`src/rtl/imu_bias_cal.sv`:
```
// Gyro bias calibration and correction: averages a stationary window to estimate
// per-axis bias, then emits bias-corrected gyro. Optional macro: IMU_BIAS_DEADBAND_EN.
module imu_bias_cal #(
    parameter int CAL_SAMPLES_LOG2 = 6,
    parameter int MOTION_THRESH    = 200
) (
    input  logic               clk,
    input  logic               rst_n,
    input  logic               in_valid,
    input  logic signed [15:0] in_accel_x,
    input  logic signed [15:0] in_accel_y,
    input  logic signed [15:0] in_accel_z,
    input  logic signed [15:0] in_gyro_x,
    input  logic signed [15:0] in_gyro_y,
    input  logic signed [15:0] in_gyro_z,
    input  logic               recal,
    output logic               out_valid,
    output logic signed [15:0] out_accel_x,
    output logic signed [15:0] out_accel_y,
    output logic signed [15:0] out_accel_z,
    output logic signed [15:0] out_gyro_x,
    output logic signed [15:0] out_gyro_y,
    output logic signed [15:0] out_gyro_z,
    output logic signed [15:0] bias_x,
    output logic signed [15:0] bias_y,
    output logic signed [15:0] bias_z,
    output logic               calibrated,
    output logic [7:0]         cal_restarts
);

    localparam int AW = 16 + CAL_SAMPLES_LOG2;
    localparam int CW = CAL_SAMPLES_LOG2 + 1;
    localparam logic [CW-1:0] LAST_CNT = CW'((1 << CAL_SAMPLES_LOG2) - 1);
    localparam logic [16:0] THRESH = 17'(MOTION_THRESH);

    typedef enum logic {
        S_CAL = 1'b0,
        S_RUN = 1'b1
    } state_t;

    state_t             state_q;
    logic               out_valid_q;
    logic               calibrated_q;
    logic [7:0]         restarts_q;
    logic [CW-1:0]      count_q;
    logic signed [15:0] gyro_in     [3];
    logic signed [15:0] accel_in    [3];
    logic signed [15:0] ref_q       [3];
    logic signed [15:0] bias_q      [3];
    logic signed [AW-1:0] acc_q     [3];
    logic signed [15:0] out_gyro_q  [3];
    logic signed [15:0] out_accel_q [3];

    logic signed [AW-1:0] acc_sum_d [3];
    logic signed [15:0]   bias_d    [3];
    logic [16:0]          diff_d    [3];
    logic [16:0]          mag_d     [3];
    logic [16:0]          corr17_d  [3];
    logic signed [15:0]   sat_d     [3];
    logic signed [15:0]   corr_d    [3];
    logic [2:0]           motion_d;

    assign gyro_in[0]  = in_gyro_x;
    assign gyro_in[1]  = in_gyro_y;
    assign gyro_in[2]  = in_gyro_z;
    assign accel_in[0] = in_accel_x;
    assign accel_in[1] = in_accel_y;
    assign accel_in[2] = in_accel_z;

    always_comb begin
        motion_d = 3'b000;
        for (int i = 0; i < 3; i++) begin
            acc_sum_d[i] = acc_q[i] + $signed({{CAL_SAMPLES_LOG2{gyro_in[i][15]}}, gyro_in[i]});
            bias_d[i]    = 16'(acc_sum_d[i] >>> CAL_SAMPLES_LOG2);
            // Motion check against the window's first sample, in 17 bits so it cannot wrap.
            diff_d[i]    = {gyro_in[i][15], gyro_in[i]} - {ref_q[i][15], ref_q[i]};
            mag_d[i]     = diff_d[i][16] ? (17'd0 - diff_d[i]) : diff_d[i];
            motion_d[i]  = (mag_d[i] > THRESH);
            corr17_d[i]  = {gyro_in[i][15], gyro_in[i]} - {bias_q[i][15], bias_q[i]};
            if (corr17_d[i][16:15] == 2'b01) begin
                sat_d[i] = 16'sh7FFF;
            end else if (corr17_d[i][16:15] == 2'b10) begin
                sat_d[i] = 16'sh8000;
            end else begin
                sat_d[i] = $signed(corr17_d[i][15:0]);
            end
`ifdef IMU_BIAS_DEADBAND_EN
            if ((sat_d[i] >= -16'sd3) && (sat_d[i] <= 16'sd3)) begin
                corr_d[i] = 16'sd0;
            end else begin
                corr_d[i] = sat_d[i];
            end
`else
            corr_d[i] = sat_d[i];
`endif
        end
    end

    always_ff @(posedge clk) begin
        if (!rst_n) begin
            state_q      <= S_CAL;
            out_valid_q  <= 1'b0;
            calibrated_q <= 1'b0;
            restarts_q   <= 8'd0;
            count_q      <= '0;
            for (int i = 0; i < 3; i++) begin
                ref_q[i]       <= '0;
                bias_q[i]      <= '0;
                acc_q[i]       <= '0;
                out_gyro_q[i]  <= '0;
                out_accel_q[i] <= '0;
            end
        end else begin
            out_valid_q <= 1'b0;
            case (state_q)
                S_CAL: begin
                    if (recal) begin
                        count_q <= '0;
                        for (int i = 0; i < 3; i++) acc_q[i] <= '0;
                    end else if (in_valid) begin
                        if (count_q == '0) begin
                            count_q <= CW'(1);
                            for (int i = 0; i < 3; i++) begin
                                ref_q[i] <= gyro_in[i];
                                acc_q[i] <= $signed({{CAL_SAMPLES_LOG2{gyro_in[i][15]}}, gyro_in[i]});
                            end
                        end else if (motion_d != 3'b000) begin
                            // Discard the window; the next sample becomes the new reference.
                            count_q <= '0;
                            for (int i = 0; i < 3; i++) acc_q[i] <= '0;
                            if (restarts_q != 8'hFF) restarts_q <= restarts_q + 8'd1;
                        end else if (count_q == LAST_CNT) begin
                            state_q      <= S_RUN;
                            calibrated_q <= 1'b1;
                            count_q      <= '0;
                            for (int i = 0; i < 3; i++) begin
                                bias_q[i] <= bias_d[i];
                                acc_q[i]  <= '0;
                            end
                        end else begin
                            count_q <= count_q + CW'(1);
                            for (int i = 0; i < 3; i++) acc_q[i] <= acc_sum_d[i];
                        end
                    end
                end
                S_RUN: begin
                    // recal wins over a coincident sample; the old bias stays until the new window lands.
                    if (recal) begin
                        state_q      <= S_CAL;
                        calibrated_q <= 1'b0;
                        count_q      <= '0;
                        for (int i = 0; i < 3; i++) acc_q[i] <= '0;
                    end else if (in_valid) begin
                        out_valid_q <= 1'b1;
                        for (int i = 0; i < 3; i++) begin
                            out_gyro_q[i]  <= corr_d[i];
                            out_accel_q[i] <= accel_in[i];
                        end
                    end
                end
                default: state_q <= S_CAL;
            endcase
        end
    end

    assign out_valid    = out_valid_q;
    assign calibrated   = calibrated_q;
    assign cal_restarts = restarts_q;
    assign out_gyro_x   = out_gyro_q[0];
    assign out_gyro_y   = out_gyro_q[1];
    assign out_gyro_z   = out_gyro_q[2];
    assign out_accel_x  = out_accel_q[0];
    assign out_accel_y  = out_accel_q[1];
    assign out_accel_z  = out_accel_q[2];
    assign bias_x       = bias_q[0];
    assign bias_y       = bias_q[1];
    assign bias_z       = bias_q[2];

endmodule

```
`config.mk`:
```
export PLATFORM = asap7
export DESIGN_NAME = imu_bias_cal
export DESIGN_NICKNAME = d
export VERILOG_FILES = /design/src/rtl/imu_bias_cal.sv
export SDC_FILE = /design/constraint.sdc
export NUM_CORES = 1
export LEC_CHECK = 0
export BUFFER_PORTS_ARGS = -buffer_cell BUFx2_ASAP7_75t_R
export CAP_MARGIN = 20
export CELL_PAD_IN_SITES_DETAIL_PLACEMENT = 0
export CELL_PAD_IN_SITES_GLOBAL_PLACEMENT = 2
export CORE_UTILIZATION = 39
export CORNER = TC
export DETAILED_ROUTE_END_ITERATION = 16
export MAX_ROUTING_LAYER = M5
export PLACE_DENSITY = 0.84
export SLEW_MARGIN = 25
export SYNTH_ARGS = -nofsm -noshare
export SYNTH_HDL_FRONTEND = slang
export SYNTH_SLANG_ARGS = --single-unit
```
`constraint.sdc`:
```
# times in ps, capacitances in fF
create_clock -name clk -period 850 [get_ports clk]
set_input_delay 170 -clock clk [delete_from_list [all_inputs] [get_ports clk]]
set_output_delay 170 -clock clk [all_outputs]
set_load 1 [all_outputs]
```
* Word-level counts from Yosys, hierarchy flattened
Memories as Yosys holds them, arrays and structs flattened.
Index checks and enable logic that the tools add are counted.
** Word-level totals
- Output and inout bits :: 154
- Bits in writable memories :: 258
- Word-level logic and storage cells :: 177
- Flip-flop bits (word level) :: 18
- Memories kept :: 5
- Input port bits :: 100
** Cells by class
- Bitwise operators :: 33
- Reductions and logical operators :: 5
- $lt $le $gt $ge :: 3
- Multiplexer cells :: 97
- Equal/unequal tests :: 15
- Add/sub/neg operators :: 14
** Memories
- acc_q :: words 3, width 22, rd ports 3, clocked after Yosys merged registers in 0, write ports 3, RTL line 50 : logic signed [AW-1:0] acc_q [3];
- bias_q :: words 3, width 16, rd ports 3, clocked after Yosys merged registers in 0, write ports 3, RTL line 49 : logic signed [15:0] bias_q [3];
- out_accel_q :: words 3, width 16, rd ports 3, clocked after Yosys merged registers in 0, write ports 3, RTL line 52 : logic signed [15:0] out_accel_q [3];
- out_gyro_q :: words 3, width 16, rd ports 3, clocked after Yosys merged registers in 0, write ports 3, RTL line 51 : logic signed [15:0] out_gyro_q [3];
- ref_q :: words 3, width 16, rd ports 3, clocked after Yosys merged registers in 0, write ports 3, RTL line 48 : logic signed [15:0] ref_q [3];
** Operators by type and width (count)
- 22-bit 2-to-1 mux :: 18
- 16-bit 2-to-1 mux :: 18
- 16-bit by 16-bit subtractor with 17-bit output :: 6
- 22-bit by 16-bit adder with 22-bit output :: 3
- 17-bit by 8-bit > comparator with 1-bit output, second input constant :: 3
- 17-bit 2-to-1 mux :: 3
- 1-bit by 17-bit subtractor with 17-bit output, first input constant :: 3
- 1-bit 2-to-1 mux :: 49
- 7-bit 2-to-1 mux :: 6
- 1-bit OR :: 30
- 7-bit case mux with 2 select lines :: 1
- 2-bit inequality test, second input constant :: 6
- 6-bit AND reduction :: 2
- 8-bit by 1-bit adder with 8-bit output, second input constant :: 1
- 8-bit inequality test, second input constant :: 1
- 7-bit by 1-bit adder with 7-bit output, second input constant :: 1
- 7-bit by 6-bit equality test with 1-bit output, second input constant :: 1
- 7-bit logical NOT :: 1
- 2-bit by 1-bit equality test with 1-bit output, second input constant :: 3
- 2-bit equality test, second input constant :: 3
- 1-bit case mux with 2 select lines :: 2
- 3-bit inequality test, second input constant :: 1
- 1-bit inverter :: 3
- 3-bit nonzero test :: 1
- 2-bit AND reduction :: 1

* Depth between registers and ports, before layout
Gate-level depths: netlist of run 1.
- Word-level depth :: 16
- Mapped depth :: 23
- Gate-level depth less buffers :: 21

* Worst setup path before layout of run 1
OpenSTA, ideal clock, no wires.
- Kind :: input to register
- From :: input in_gyro_y[1]
- To :: memory out_gyro_q[1][9] (netlist: out_gyro_q[0][25])
- Setup slack :: 48.4 ps
- Library setup time :: 20.4 ps
- Buffers on the path :: 2
- Arrival :: 781.2 ps
- Stages :: 20
- Data required time :: 829.6 ps
- Path through :: BUFx2 INVx1 FAx1 FAx1 INVx1 MAJx2 AO221x1 AO22x1 OA221x2 OA211x2 AO221x1 MAJx2 MAJx2 MAJx2 MAJx2 FAx1 INVx1 AND3x1 BUFx2 AO221x1
** RTL lines
- start: declaration :: RTL line 14 : input logic signed [15:0] in_gyro_y,
- end: declaration :: RTL line 51

==> results.py, run 1 <==
metrics = {
    "timing": {
        "hold_viol": 0,
        "period_minus_slack_ps": 768,
        "worst_pin_slew_ps": 203,
        "setup_slack_ps": 82.4,
        "relSlewSlack_pct": 36.5,
        "finalSetupViolations": 0,
        "maxSlewViolCount": 0,
        "finClkSkew_ps": 9.76,
        "fmax_ghz": 1.30,
        "finalCritPeriodShare_pct": 90.3,
        "finalSetupTns_ps": 0,
        "rsz0062_at_grt": "false",
    },
    "cells_and_area": {
        "nets": 2589,
        "n_antenna_cell": 0,
        "final_cell_count_no_fill": 2727,
        "fillers": 3664,
        "drive_above_1_share_pct": 39.3,
        "syn_to_final_growth_pct": 9.37,
    },
    "flow_run": {
        "cap_violations": 0,
    },
    "synth": {
        "ys_ff_latch": 276,
        "syn_inst": 2278,
        "synth_flop_cell": "DFFHQNx1",
        "synth.distinct_cells": 52,
        "yosys_warnings": 1,
        "syn_area_um2": 288,
        "ys_seq_area_share_pct": 28.0,
        "synth_nets": 2402,
        "async_reset_ff_share_pct": 0,
        "syn_area_per_cell_um2": 0.126,
    },
    "die": {
        "core_um2": 732,
        "die_h_um": 29.2,
        "rows": 100,
        "initial_core_util_pct": 39.3,
        "ioPinCount": 254,
        "die-area_um2": 850,
        "fp.dieW_um": 29.2,
    },
    "placed_design": {
        "place_congestion": 0.654,
        "place_inst": 2695,
        "port_buffers": 253,
        "hpwl_mm": 5.16,
        "place_ws_ps": -2.43,
    },
    "setup_path": {
        "worstPathRequired_ps": 921,
        "endpoint_kind": "register",
        "cp.arrival_ps": 839,
        "cp-start-kind": "input pin",
        "crit_type": "in2reg",
        "path_max_fanout": 48,
    },
    "outcome": {
        "status": "finished clean",
    },
    "clocking": {
        "cts_setup_buffers": 0,
        "cts.sinks": 276,
        "cts_buffer_depth": 3,
        "htree_levels": 1,
        "tritoncts": "built",
        "cts.hold.buffers_added": 0,
        "cts-buffers-inserted": 19,
        "clk_latency_ps": 91,
        "cts.clk_slew.worst_paths_ps": 16,
        "cts_root_buf": "BUFx8",
        "cts_resized": 0,
    },
    "grt": {
        "grt_pass1_vias": 19300,
        "grt_pass1_wl_mm": 10.4,
        "grt_usage_pct": 12.1,
        "grt.overflow.total": 0,
        "grt_max_degree": 56,
    },
    "detailed_routing": {
        "viasPerCell": 7.80,
        "drt-total-wl_mm": 6.86,
        "detail_route.wl_per_cell_um": 2.52,
        "drc": 0,
        "drt_pass1_iterations": 4,
        "ant_nets": 0,
        "drtIter0Drc": 570,
        "vias": 21300,
    },
    "worst_hold_path": {
        "hold_path_class": "reg2reg",
    },
    "power_and_ir_drop": {
        "power_leakage_nw": 286,
        "ir_worst_vdd_v": 0.00181,
        "power.density_nw_per_um2": 3050,
    },
}
-- kinds of logic (layout without fill, tap and decap cells) --
group           after synthesis  after routing  share of synthesized area, %
compound gates              635            635                          25.7
xor+xnor                    249            249                          13.9
fa+ha+maj                   129            129                          6.50
buf+inv                     465            663                          8.96
flops                       276            276                          28.0
simple gates                524            524                          17.0
-- critical path, stage by stage --
cell and delay, ps:
BUFx2 24, OA211x2 41, OR4x2 53, AOI211x1 29
OR3x1 25, NAND2x1 10, AO21x1 24, MAJx2 29
MAJx2 28, INVx1 12, FAx1 41, AO21x1 36
XNOR2x2 29, AND5x1 41, OA21x2 25, AND4x1 60
AND3x4 42, AND3x4 66, AO21x2 39
-- final timing paths --
kind	startpoint	end	slack, ps	cells past startpoint
max	in_gyro_x[7]	bias_q[0][29]$_SDFFCE_PN0P_	82	19
min	ref_q[0][47]$_DFFE_PP_	ref_q[0][47]$_DFFE_PP_	53	1
max reg2reg	ref_q[0][7]$_DFFE_PP_	bias_q[0][29]$_SDFFCE_PN0P_	104	18
min reg2reg	ref_q[0][47]$_DFFE_PP_	ref_q[0][47]$_DFFE_PP_	53	1
-- synthesized netlist by cell type, drive strengths merged, types with 8 or more instances --
library cell / number / area, um2
AOI211: 8 / 1.40
AO22: 24 / 3.19
AND4: 32 / 3.27
AO32: 54 / 6.30
XNOR2: 169 / 27.1
MAJ: 105 / 13.8
OA22: 11 / 1.60
OR2: 32 / 2.80
AO221: 65 / 9.48
INV: 326 / 14.3
AND5: 10 / 1.34
NAND2: 66 / 5.77
XOR2: 80 / 12.9
OA21: 45 / 4.59
OAI22: 35 / 5.10
OR3: 48 / 4.23
BUF: 139 / 11.5
NOR3: 8 / 1.28
OR4: 24 / 2.46
DFFHQN: 276 / 80.5
FA: 24 / 4.90
AND2: 90 / 7.93
AND3: 110 / 9.86
AO21: 243 / 21.5
NOR2: 90 / 7.87
AOI21: 24 / 2.80
OA211: 51 / 5.95
OAI21: 38 / 4.43
-- through the flow --
stage / cell area, um2 / hold WS [ps] / total power [mW] / utilization, %
2_1_floorplan: 288 / 50.8 / 0.619 / -
3_3_place_gp: 306 / 52.7 / 0.649 / 41.9
3_5_place_dp: 307 / 53.7 / 0.651 / 41.9
4_1_cts: 314 / 53.8 / 0.965 / 43.0
5_1_grt: 314 / 55.6 / 0.985 / 43.0
6_report: 314 / 53.3 / 0.960 / 43.0
-- report_power, final --
part           internal, mW  switching [mW]  total, mW
combinational         0.117           0.118      0.234
clock                 0.174           0.148      0.321
sequential            0.395         0.00973      0.405
total                 0.685           0.275      0.960
-- flip-flops by register name (all words and copies together) (netlist names) --
register,flops
acc_q,66
bias_q,48
out_accel_q,48
out_gyro_q,48
ref_q,48
cal_restarts,8
count_q,7
calibrated,1
out_valid,1
state_q,1
-- layer usage --
layer	vias up	track usage (%)	wire length [um]
M7	-	-	0
M6	0	-	0
M5	0	1.81	183
M4	147	1.25	460
M3	1029	18.8	3290
M2	11900	23.1	2930
M1	8194	-	-
-- cells in the final DEF, fill, tap and decap left out, types with 32 or more instances in the layout --
master	count
OAI21x1	38
AO221x1	65
INVx1	324
AND2x2	89
XOR2x2	78
BUFx2	256
NAND2x1	66
AO32x1	54
MAJx2	105
AND3x1	108
AND4x1	32
OA21x2	45
OR3x1	46
DFFHQNx1	276
AO21x1	223
OAI22x1	35
NOR2x1	90
OA211x2	51
OR2x2	32
BUFx3	44
XNOR2x2	166
-- layout make-up --
class | instances | area (um2) | area share (%)
Tap cell | 251 | 7.32 | 2.33
Sequential cell | 276 | 80.5 | 25.6
Clock inverter | 2 | 0.321 | 0.102
Timing Repair Buffer | 305 | 23.6 | 7.52
Inverter | 326 | 14.3 | 4.54
Clock buffer | 30 | 7.13 | 2.27
Multi-Input combinational cell | 1537 | 181 | 57.7
(Power assumes the default switching activity.)
==> run 2: changes to the inputs <==
--- a/config.mk
+++ b/config.mk
@@ -9,11 +9,12 @@
 export CAP_MARGIN = 20
 export CELL_PAD_IN_SITES_DETAIL_PLACEMENT = 0
 export CELL_PAD_IN_SITES_GLOBAL_PLACEMENT = 2
-export CORE_UTILIZATION = 39
+export CORE_UTILIZATION = 40
 export CORNER = TC
+export CTS_BUF_LIST = BUFx8_ASAP7_75t_R
 export DETAILED_ROUTE_END_ITERATION = 16
 export MAX_ROUTING_LAYER = M5
-export PLACE_DENSITY = 0.84
+export PLACE_DENSITY = 0.85
 export SLEW_MARGIN = 25
 export SYNTH_ARGS = -nofsm -noshare
 export SYNTH_HDL_FRONTEND = slang
==> run 2 against run 1 <==
  * Final area up 0.67%
  * Count of clock-buffer cells in the layout up 19
  * Clock skew down 3.2 ps
  * Final cell count up 1.2%
  * Combinational power about the same
  * Critical path depth up 1
  * Critical path type unchanged
  * Largest cell class unchanged
  * Highest routed layer unchanged
==> results.py, run 2 (synthesis results as in run 1) <==
metrics = {
    "clocking": {
        "cts.sinks": 276,
        "cts.clk_slew.worst_paths_ps": 14,
        "cts_root_buf": "BUFx8",
        "tritoncts": "built",
        "cts_setup_buffers": 0,
        "cts_buffer_depth": 3,
        "htree_levels": 2,
        "cts-buffers-inserted": 38,
        "clk_latency_ps": 85,
        "cts_resized": 0,
        "cts.hold.buffers_added": 0,
    },
    "setup_path": {
        "r2r_slack_ps": 124,
        "reg2reg_to": "bias_q[0][30]$_SDFFCE_PN0P_",
        "rr_startpoint": "ref_q[0][7]$_DFFE_PP_",
        "setup.worst_path.start": "in_gyro_z[0]",
        "setup.worst_path.end": "out_gyro_q[0][32]$_SDFFCE_PN0P_",
        "path_max_fanout": 15,
        "cp-start-kind": "input pin",
        "worstPathRequired_ps": 918,
        "cp.arrival_ps": 819,
        "endpoint_kind": "register",
        "crit_type": "in2reg",
        "reg2regPathDepth": 20,
    },
    "cells_and_area": {
        "largest_reg_flops": 66,
        "n_antenna_cell": 0,
        "final_cell_mix": "INVx1 (333), DFFHQNx1 (276), BUFx2 (253), AO21x1 (223), XNOR2x2 (166)",
        "nets": 2610,
        "syn_to_final_growth_pct": 10.1,
        "drive_above_1_share_pct": 39.8,
        "final_common_cell": "INVx1",
        "largest_register": "acc_q",
    },
    "timing": {
        "worst_pin_slew_ps": 214,
        "fmax_ghz": 1.33,
        "finalSetupViolations": 0,
        "hold_viol": 0,
        "maxSlewViolCount": 0,
        "rsz0062_at_grt": "false",
        "relSlewSlack_pct": 33.1,
        "period_minus_slack_ps": 751,
        "finalSetupTns_ps": 0,
        "finClkSkew_ps": 6.53,
        "finalCritPeriodShare_pct": 88.3,
    },
    "grt": {
        "grt_usage_pct": 12.6,
        "grt_max_degree": 80,
        "grt_pass1_vias": 19800,
        "grt_pass1_wl_mm": 10.5,
        "grt.overflow.total": 0,
    },
    "power_and_ir_drop": {
        "power_leakage_nw": 288,
        "ir_worst_vdd_v": 0.00151,
        "power.density_nw_per_um2": 3130,
        "p_total_uw": 990,
    },
    "placed_design": {
        "place_congestion": 0.641,
        "hpwl_mm": 5.16,
        "port_buffers": 253,
    },
    "detailed_routing": {
        "vias": 21300,
        "drt-total-wl_mm": 6.89,
        "drc": 0,
        "wl_m3_mm": 3.30,
        "detail_route.wl_per_cell_um": 2.50,
        "viasPerCell": 7.72,
        "ant_nets": 0,
        "wl_m2_mm": 2.83,
        "drtIter0Drc": 600,
        "m4_length_um": 548,
        "drt_pass1_iterations": 4,
    },
    "outcome": {
        "status": "finished clean",
    },
    "die": {
        "ioPinCount": 254,
        "core_um2": 716,
        "die-area_um2": 830,
        "rows": 99,
        "fp.dieW_um": 28.8,
        "initial_core_util_pct": 40.2,
        "die_h_um": 28.8,
    },
    "worst_hold_path": {
        "hold_path_class": "reg2reg",
    },
    "flow_run": {
        "cap_violations": 0,
    },
}
## run 2: cell types whose count changed in the layout (fill, tap and decap cells not counted), sizes merged
| cell | previous run | this run |
|---|---|---|
| BUF | 335 | 356 |
| INV | 328 | 342 |
## run 2: critical path: stages
cell and delay, ps:
BUFx2 27, NOR2x1 21, FAx1 20, INVx1 17, FAx1 25, MAJx2 35
MAJx2 31, MAJx2 29, MAJx2 31, OA221x2 31, OA211x2 32, AO221x1 38
MAJx2 32, MAJx2 31, MAJx2 30, MAJx2 32, FAx1 52, INVx1 22
AND3x1 65, AO221x1 39
## run 2: final cells by class
| class | instances | area [um2] |
|---|---|---|
| Clock buffer | 49 | 8.57 |
| Clock inverter | 16 | 0.933 |
| Fill cell | 3688 | 399 |
| Inverter | 326 | 14.3 |
| Multi-Input combinational cell | 1537 | 181 |
| Sequential cell | 276 | 80.5 |
| Tap cell | 248 | 7.23 |
| Timing Repair Buffer | 307 | 23.8 |
## run 2: routing by layer
| metal | GRT usage (%) | share of wire (%) |
|---|---|---|
| M5 | 2.19 | 3.0 |
| M2 | 23.0 | 41 |
| M6 | - | 0 |
| M4 | 2.23 | 8.0 |
| M7 | - | 0 |
| M3 | 19.6 | 48 |
## run 2: worst min-delay path by stage
stage,from,to,cells past startpoint
floorplan,ref_q[0][47]$_DFFE_PP_,ref_q[0][47]$_DFFE_PP_,1
global placement,ref_q[0][47]$_DFFE_PP_,ref_q[0][47]$_DFFE_PP_,1
detailed placement,ref_q[0][47]$_DFFE_PP_,ref_q[0][47]$_DFFE_PP_,1
CTS,ref_q[0][47]$_DFFE_PP_,ref_q[0][47]$_DFFE_PP_,1
global route,ref_q[0][47]$_DFFE_PP_,ref_q[0][47]$_DFFE_PP_,1
finish,ref_q[0][47]$_DFFE_PP_,ref_q[0][47]$_DFFE_PP_,1
## run 2: power breakdown
part | total, mW | switching (mW) | internal, mW
clock | 0.351 | 0.151 | 0.199
combinational | 0.234 | 0.117 | 0.116
sequential | 0.405 | 0.00974 | 0.395
## run 2: through the flow
stage | setup slack, ps | hold slack, ps | cells | cell area, um2 | util (%)
after floorplan | 48.4 | 50.8 | 2278 | 288 | -
after global placement | 15.0 | 52.9 | 2691 | 306 | 42.8
after detailed placement | 13.9 | 53.0 | 2694 | 307 | 42.9
after CTS | 108 | 53.1 | 2759 | 317 | 44.2
after global routing | 83.9 | 54.7 | 2759 | 317 | 44.2
final | 99.0 | 52.5 | 2759 | 317 | 44.2
